### src/rtl/piso_serializer.sv
// Parallel-in, serial-out word serializer feeding a downstream SIPO stage.
// Accepts a word on a valid/ready handshake and shifts it out one bit per clock.
module piso_serializer #(
  parameter int WIDTH     = 4,
  parameter bit MSB_FIRST = 1'b1
) (
  input  logic             clk,
  input  logic             reset,
  input  logic [WIDTH-1:0] din,
  input  logic             din_valid,
  output logic             din_ready,
  output logic             sout,
  output logic             sout_valid,
  output logic             frame_done,
  output logic             busy
);

  localparam int CNT_W = $clog2(WIDTH);
  localparam logic [CNT_W-1:0] CNT_LAST = CNT_W'(WIDTH - 1);

  typedef enum logic [0:0] {
    IDLE  = 1'b0,
    SHIFT = 1'b1
  } state_t;

  state_t           state_r;
  state_t           state_s;
  logic [WIDTH-1:0] shreg_r;
  logic [WIDTH-1:0] shreg_s;
  logic [CNT_W-1:0] cnt_r;
  logic [CNT_W-1:0] cnt_s;
  logic             load_s;

  // Move the register one place toward the output bit, filling with zero.
  function automatic logic [WIDTH-1:0] shift_toward_out(input logic [WIDTH-1:0] v);
    if (MSB_FIRST) begin
      return {v[WIDTH-2:0], 1'b0};
    end else begin
      return {1'b0, v[WIDTH-1:1]};
    end
  endfunction

  function automatic logic out_bit(input logic [WIDTH-1:0] v);
    if (MSB_FIRST) begin
      return v[WIDTH-1];
    end else begin
      return v[0];
    end
  endfunction

  // Next-state computation for state, shift register and bit counter.
  always_comb begin
    load_s  = din_valid && din_ready;
    state_s = state_r;
    shreg_s = shreg_r;
    cnt_s   = cnt_r;
    case (state_r)
      IDLE: begin
        if (load_s) begin
          state_s = SHIFT;
          shreg_s = din;
          cnt_s   = '0;
        end else begin
          state_s = IDLE;
          shreg_s = '0;
          cnt_s   = '0;
        end
      end
      SHIFT: begin
        if (cnt_r == CNT_LAST) begin
          if (load_s) begin
            state_s = SHIFT;
            shreg_s = din;
            cnt_s   = '0;
          end else begin
            state_s = IDLE;
            shreg_s = '0;
            cnt_s   = '0;
          end
        end else begin
          state_s = SHIFT;
          shreg_s = shift_toward_out(shreg_r);
          cnt_s   = cnt_r + CNT_W'(1);
        end
      end
      default: begin
        state_s = IDLE;
        shreg_s = '0;
        cnt_s   = '0;
      end
    endcase
  end

  // State register; outputs are registered from the next state so they never see inputs combinationally.
  always_ff @(posedge clk or posedge reset) begin
    if (reset) begin
      state_r    <= IDLE;
      shreg_r    <= '0;
      cnt_r      <= '0;
      din_ready  <= 1'b1;
      sout       <= 1'b0;
      sout_valid <= 1'b0;
      frame_done <= 1'b0;
      busy       <= 1'b0;
    end else begin
      state_r    <= state_s;
      shreg_r    <= shreg_s;
      cnt_r      <= cnt_s;
      din_ready  <= (state_s == IDLE) || (cnt_s == CNT_LAST);
      sout       <= (state_s == SHIFT) ? out_bit(shreg_s) : 1'b0;
      sout_valid <= (state_s == SHIFT);
      frame_done <= (state_s == SHIFT) && (cnt_s == CNT_LAST);
      busy       <= (state_s == SHIFT);
    end
  end

endmodule

### config.mk
export PLATFORM = asap7
export DESIGN_NAME = piso_serializer
export DESIGN_NICKNAME = d
export VERILOG_FILES = /design/src/rtl/piso_serializer.sv
export SDC_FILE = /design/constraint.sdc
export NUM_CORES = 1
export LEC_CHECK = 0
export ABC_AREA = 0
export ABC_CLOCK_PERIOD_IN_PS = 340
export BUFFER_PORTS_ARGS = -buffer_cell BUFx2_ASAP7_75t_R
export CORE_AREA = 1 1 5.1 5.3
export CORNER = TC
export CTS_BUF_LIST = BUFx8_ASAP7_75t_R BUFx16f_ASAP7_75t_R
export DETAILED_ROUTE_END_ITERATION = 8
export DIE_AREA = 0 0 6.1 6.3
export GPL_TIMING_DRIVEN = 1
export PLACE_DENSITY_LB_ADDON = 0.3
export SETUP_SLACK_MARGIN = 40.0
export SLEW_MARGIN = 30
export SYNTH_ARGS = -nofsm -noshare
export SYNTH_HDL_FRONTEND = slang
export SYNTH_SLANG_ARGS = --single-unit
### constraint.sdc
# times in ps, capacitances in fF
create_clock -name clk -period 340 [get_ports clk]
set_input_delay 51 -clock clk [delete_from_list [all_inputs] [get_ports clk]]
set_output_delay 51 -clock clk [all_outputs]
set_load 2 [all_outputs]
==> results of run 1 <==
## power by group through the flow
stage / clock network, uW / registers [uW] / logic, uW
detailed placement: 0 / 57.7 / 55.2
global route: 44.4 / 58.1 / 58.1
global placement: 0 / 57.3 / 55.2
CTS: 42.7 / 57.2 / 55.6
finish: 42.5 / 57.1 / 54.8
floorplan: 0 / 53.7 / 50.9
## critical path: stages, from the launching register on
cell	delay (ps)
DFFASRHQNx1	70
INVx5	19
BUFx2	25
## synth_stat cells, drive strengths merged
master,number
AND2,2
AND3,4
AO21,3
AOI22,1
BUF,2
DFFASRHQN,9
INV,10
NAND2,1
NOR2,1
OA211,3
OAI21,2
TIEHI,1
XOR2,1
## stage by stage
stage          setup WS (ps)  utilization [%]  hold WS [ps]
6_report                 133             51.6          24.6
3_3_place_gp             166             48.1          60.2
2_1_floorplan            179                -          49.2
3_5_place_dp             164             48.1          61.2
4_1_cts                  132             51.6          25.4
5_1_grt                  128             51.6          25.2
## routing by layer
metal / track usage [%] / vias up / wire length [um] / share of wire, %
M7: 0 / - / 0 / 0
M6: 0 / 0 / 0 / 0
M5: 3.05 / 0 / 6 / 5.9
M4: 3.10 / 9 / 12 / 12
M3: 6.43 / 22 / 46 / 45
M2: 7.41 / 208 / 36 / 35
M1: - / 156 / - / -
## registers in the layout, summed over array words and instances (netlist names)
| name | cells |
|---|---|
| shreg_r | 3 |
| din_ready | 1 |
| frame_done | 1 |
| sout | 1 |
| cnt_r | 2 |
| state_r | 1 |
## final cells by class
type / count / share of cell area (%)
flip-flops and latches: 9 / 40.3
multi-input cells: 18 / 22.4
well taps: 30 / 10.3
repair buffers: 11 / 9.48
clock buffers: 3 / 6.21
inverters: 10 / 6.03
tie cells: 9 / 4.66
clock inverters: 1 / 0.517
## cells by family (layout without fill, tap and decap cells)
family                 after synthesis  count (layout)
flip-flops                           9               9
AND/OR/NAND/NOR                      8               8
AO/OA/AOI/OAI                        9               9
other                                1               9
buffers and inverters               12              25
XOR/XNOR                             1               1
## worst max path at each step
| stage | start | end | slack [ps] | cells after the start |
|---|---|---|---|---|
| final | state_r$_DFF_PP0_ | busy | 133 | 2 |
| after global routing | state_r$_DFF_PP0_ | busy | 128 | 2 |
| after CTS | state_r$_DFF_PP0_ | busy | 132 | 2 |
| after detailed placement | cnt_r[1]$_DFF_PP0_ | shreg_r[0]$_DFF_PP0_ | 164 | 2 |
| after global placement | cnt_r[1]$_DFF_PP0_ | shreg_r[0]$_DFF_PP0_ | 166 | 2 |
| after floorplan | state_r$_DFF_PP0_ | sout_valid | 179 | 2 |
==> flow_summary.yaml, run 1 <==
status:
  status: "complete, no violations"
route:
  avgRoutedWirePerCell_um: 1.12
  drt_iter0_drc: 2
  ant_nets: 0
  num_vias: 395
  dr.pass1.iters: 2
  finalWirelength_um: 102
  drc_errors: 0
  vias_per_cell: 4.34
floorplan:
  coreArea_sq_um: 16.4
  ios: 12
  die_w_um: 6.10
  dieArea_sq_um: 38.4
  fp.dieH_um: 6.30
  start_util_pct: 37.1
  rows: 15
power:
  p_comb_share_pct: 35.5
  clkPwrFrac_pct: 27.5
  peakVddDrop_mv: 3.59
  p_leak_uw: 0.00537
  seq_power_share_pct: 37.0
  p_total_uw: 154
  power_switching_share_pct: 34.5
  powerDensity_nw_per_um2: 18300
  p_int_uw: 101
  p_switching_uw: 53.3
synth:
  synthCells: 40
  synthSimpleGateAreaFrac_pct: 11.8
  synth_area_sq_um: 6.08
  yosys-top-cells-area: "DFFASRHQNx1, INVx1, OA211x2"
  yosysWarnings: 1
  synth_comb_area_leader: "compound AO/OA/AOI/OAI gates"
  synth-compound-area-share_pct: 16.8
  synth-seq-cells: 9
  syn_avg_cell_area_sq_um: 0.152
  synth-adder-area-share_pct: 0
  synth.distinct_cells: 18
  netlist.top_cell.by_area: "DFFASRHQNx1"
  synth_xor_area_share_pct: 2.64
  ys_seq_area_share_pct: 56.1
  yosysTopAreaCellShare_pct: 56.1
placement:
  post-dp-hpwl_um: 78.6
  placedCellCount: 87
  io_buffers: 11
  gp_congestion: 0.461
  dpl_cell_area_sq_um: 7.89
clock_tree:
  cts_resized: 0
  clkLatencyLatePin_ps: 42
  cts_tree: "built"
  clockBufferDepth: 2
  htreeDepth: 1
  cts_setup_buffers: 0
  clock_sinks: 9
  cts_root_buf: "BUFx8"
  clkTransAtPathRegs_ps: 11
  ctsHoldBuffers: 0
  cts-buffers-inserted: 3
critical_path:
  worstSetupPathType: "register to primary output"
  r2r_setup_slack_ps: 163
  crit_fanout: 9
  start_kind: "register"
  cp-end-kind: "primary output"
  regToRegEndpoint: "shreg_r[0]$_DFF_PP0_"
  crit_required_ps: 289
  reg2reg_from: "cnt_r[1]$_DFF_PP0_"
  reg2reg_depth: 2
  critPathArrivalTime_ps: 156
timing:
  clock_skew_ps: 1.10
  slew_violations: 0
  timing.final.crit_share_pct: 61.0
  max_freq_mhz: 4820
  setup_viol: 0
  slew_headroom_pct: 76.1
  worstMarginPinSlew_ps: 76.6
  hold_viol: 0
  min_period_ps: 207
  tns_ps: 0
  rsz0062_at_grt: "no"
cells_and_area:
  mostFrequentLayoutCells: "BUFx2, INVx1, DFFASRHQNx1, TIEHIx1"
  area_delta_synth_final_pct: 39.1
  final_cells: 91
  layout_commonest_cell: "BUFx2"
  nFillCells: 101
  stdcell_area_sq_um: 8.46
  final_net_count: 69
  n_antenna_cell: 0
  drive_gt1_share_pct: 41.0
  multi_input_area_sq_um: 1.90
  seq_area_sq_um: 3.41
global_routing:
  grt_max_degree: 10
  grt_pass1_vias: 413
  gr-total-overflow: 0
  grt_pass1_wl_um: 174
  grt_usage_pct: 3.96
run:
  maxCapViolCount: 0
min_path:
  hold_path.class: "primary input to asynchronous set/reset pin"
Power figures use the tool's default switching activity.
==> run 2, diff against run 1 <==
--- a/config.mk
+++ b/config.mk
@@ -6,7 +6,7 @@
 export NUM_CORES = 1
 export LEC_CHECK = 0
 export ABC_AREA = 0
-export ABC_CLOCK_PERIOD_IN_PS = 340
+export ABC_CLOCK_PERIOD_IN_PS = 170
 export BUFFER_PORTS_ARGS = -buffer_cell BUFx2_ASAP7_75t_R
 export CORE_AREA = 1 1 5.1 5.3
 export CORNER = TC
==> constraint.sdc (replaced) <==
# times in ps, capacitances in fF
create_clock -name clk -period 170 [get_ports clk]
set_input_delay 25.5 -clock clk [delete_from_list [all_inputs] [get_ports clk]]
set_output_delay 25.5 -clock clk [all_outputs]
set_load 2 [all_outputs]
==> run 2 against run 1 <==
  * The flow now finishes with violations (setup timing)
  * Highest routed layer unchanged
  * Register-to-register slack lost 160 ps
  * Critical endpoint is now sout_valid
  * Largest cell class unchanged
  * Die area is the same
  * Critical path depth is the same
==> flow_summary.yaml, run 2 (synthesis gave the netlist of run 1 again) <==
status:
  status: "complete, but fails checks"
  violations: "setup timing"
timing:
  timing.final.crit_share_pct: 101
  slew_headroom_pct: 75.1
  worstMarginPinSlew_ps: 79.5
  max_freq_mhz: 5840
  min_period_ps: 171
  setup_viol: 2
  holdWs_ps: 0.0336
  hold_viol: 0
  rsz0062_at_grt: "yes"
  tns_ps: -2.64
  slew_violations: 0
  clock_skew_ps: 0.829
  setup_ws_ps: -1.33
route:
  drc_errors: 0
  dr.pass1.iters: 1
  num_vias: 433
  avgRoutedWirePerCell_um: 1.15
  finalWirelength_um: 114
  vias_per_cell: 4.37
  ant_nets: 0
  drt_iter0_drc: 0
cells_and_area:
  largest_register_ffs: 3
  multi_input_area_sq_um: 1.95
  layout_commonest_cell: "BUFx3"
  mostFrequentLayoutCells: "BUFx3, INVx1, DFFASRHQNx1, TIEHIx1, BUFx2"
  top_register: "shreg_r"
  n_antenna_cell: 0
  largestRegisters: "shreg_r x3, cnt_r x2"
  final_net_count: 77
  seq_area_sq_um: 3.41
  nFillCells: 89
  area_delta_synth_final_pct: 54.7
  drive_gt1_share_pct: 49.3
floorplan:
  rows: 15
  start_util_pct: 37.1
  ios: 12
  die_w_um: 6.10
  dieArea_sq_um: 38.4
  fp.dieH_um: 6.30
  coreArea_sq_um: 16.4
power:
  p_comb_share_pct: 47.2
  power_switching_share_pct: 32.5
  powerDensity_nw_per_um2: 39100
  seq_power_share_pct: 30.0
  p_leak_uw: 0.00674
  p_int_uw: 248
  p_switching_uw: 120
  clkPwrFrac_pct: 22.8
  peakVddDrop_mv: 6.59
clock_tree:
  cts_root_buf: "BUFx8"
  cts-buffers-inserted: 3
  ctsHoldBuffers: 0
  htreeDepth: 1
  cts_tree: "built"
  clock_sinks: 9
  clockBufferDepth: 2
  clkTransAtPathRegs_ps: 11
  clkLatencyLatePin_ps: 42
global_routing:
  grt_pass1_wl_um: 182
  grt_max_degree: 10
  grt_pass1_vias: 413
  gr-total-overflow: 0
  grt_usage_pct: 4.36
critical_path:
  critPathArrivalTime_ps: 146
  worstSetupPathType: "register to primary output"
  crit_fanout: 3
  start_kind: "register"
  cp-end-kind: "primary output"
  crit_required_ps: 145
placement:
  io_buffers: 11
  gp_congestion: 0.460
  post-dp-hpwl_um: 84.7
min_path:
  hold_path.class: "primary input to asynchronous set/reset pin"
run:
  maxCapViolCount: 0
[run 2: changes by cell type in the layout (fill, tap and decap cells not counted), sizes merged]
cell and delta:
BUF +8
[run 2: timing repair]
item                                    in CTS  in global routing
pin swaps                                    2                  1
gates resized for setup                      6                  0
setup buffers                                5                  2
endpoints found under the setup margin      14                 14
[run 2: path summary, 6_finish.rpt]
path | from | end | slack (ps) | cells after the start
max in group asynchronous | reset | din_ready$_DFF_PP1_ | 128 | 2
hold reg to reg | din_ready$_DFF_PP1_ | state_r$_DFF_PP0_ | 90 | 3
setup / recovery | state_r$_DFF_PP0_ | sout_valid | -1 | 2
min in group clk | din[0] | shreg_r[0]$_DFF_PP0_ | 2 | 2
setup reg to reg | state_r$_DFF_PP0_ | shreg_r[0]$_DFF_PP0_ | 1 | 4
hold / removal | reset | shreg_r[0]$_DFF_PP0_ | 0.03 | 2
[run 2: final cells by class]
type / instances / share of cell area (%)
well taps: 30 / 9.30
repair buffers: 19 / 18.0
inverters: 10 / 5.43
multi-input cells: 18 / 20.8
flip-flops and latches: 9 / 36.3
clock inverters: 1 / 0.465
clock buffers: 3 / 5.58
tie cells: 9 / 4.19
[run 2: metrics by stage]
stage / worst slack [ps] / area [sq um] / total power (uW) / utilization (%) / instances
after global placement: 5.97 / 7.98 / 230 / 48.6 / 88
after CTS: -2.01 / 9.23 / 359 / 56.3 / 97
after floorplan: 11.7 / 6.50 / 214 / - / 48
final: -1.33 / 9.40 / 367 / 57.3 / 99
after detailed placement: 0.449 / 7.98 / 232 / 48.6 / 88
after global routing: -5.43 / 9.40 / 381 / 57.3 / 99
[run 2: power groups by stage]
| stage | Sequential, uW | Clock [uW] | Combinational [uW] |
|---|---|---|---|
| 2_1_floorplan | 107 | 0 | 107 |
| 3_3_place_gp | 112 | 0 | 118 |
| 3_5_place_dp | 113 | 0 | 118 |
| 4_1_cts | 111 | 84.8 | 164 |
| 5_1_grt | 111 | 88.3 | 182 |
| 6_report | 110 | 83.9 | 173 |
[run 2: critical path: stages, from the launching register on]
cell	delay [ps]
DFFASRHQNx1	69
INVx5	14
BUFx3	20
[run 2: routing by layer]
layer | up-vias | share of wire, % | GRT usage (%) | routed length, um
M2 | 224 | 34 | 7.27 | 39
M7 | - | 0 | 0 | 0
M6 | 0 | 0 | 0 | 0
M5 | 0 | 7.0 | 4.24 | 8
M3 | 27 | 46 | 7.08 | 53
M4 | 10 | 11 | 3.44 | 12
M1 | 172 | - | - | -
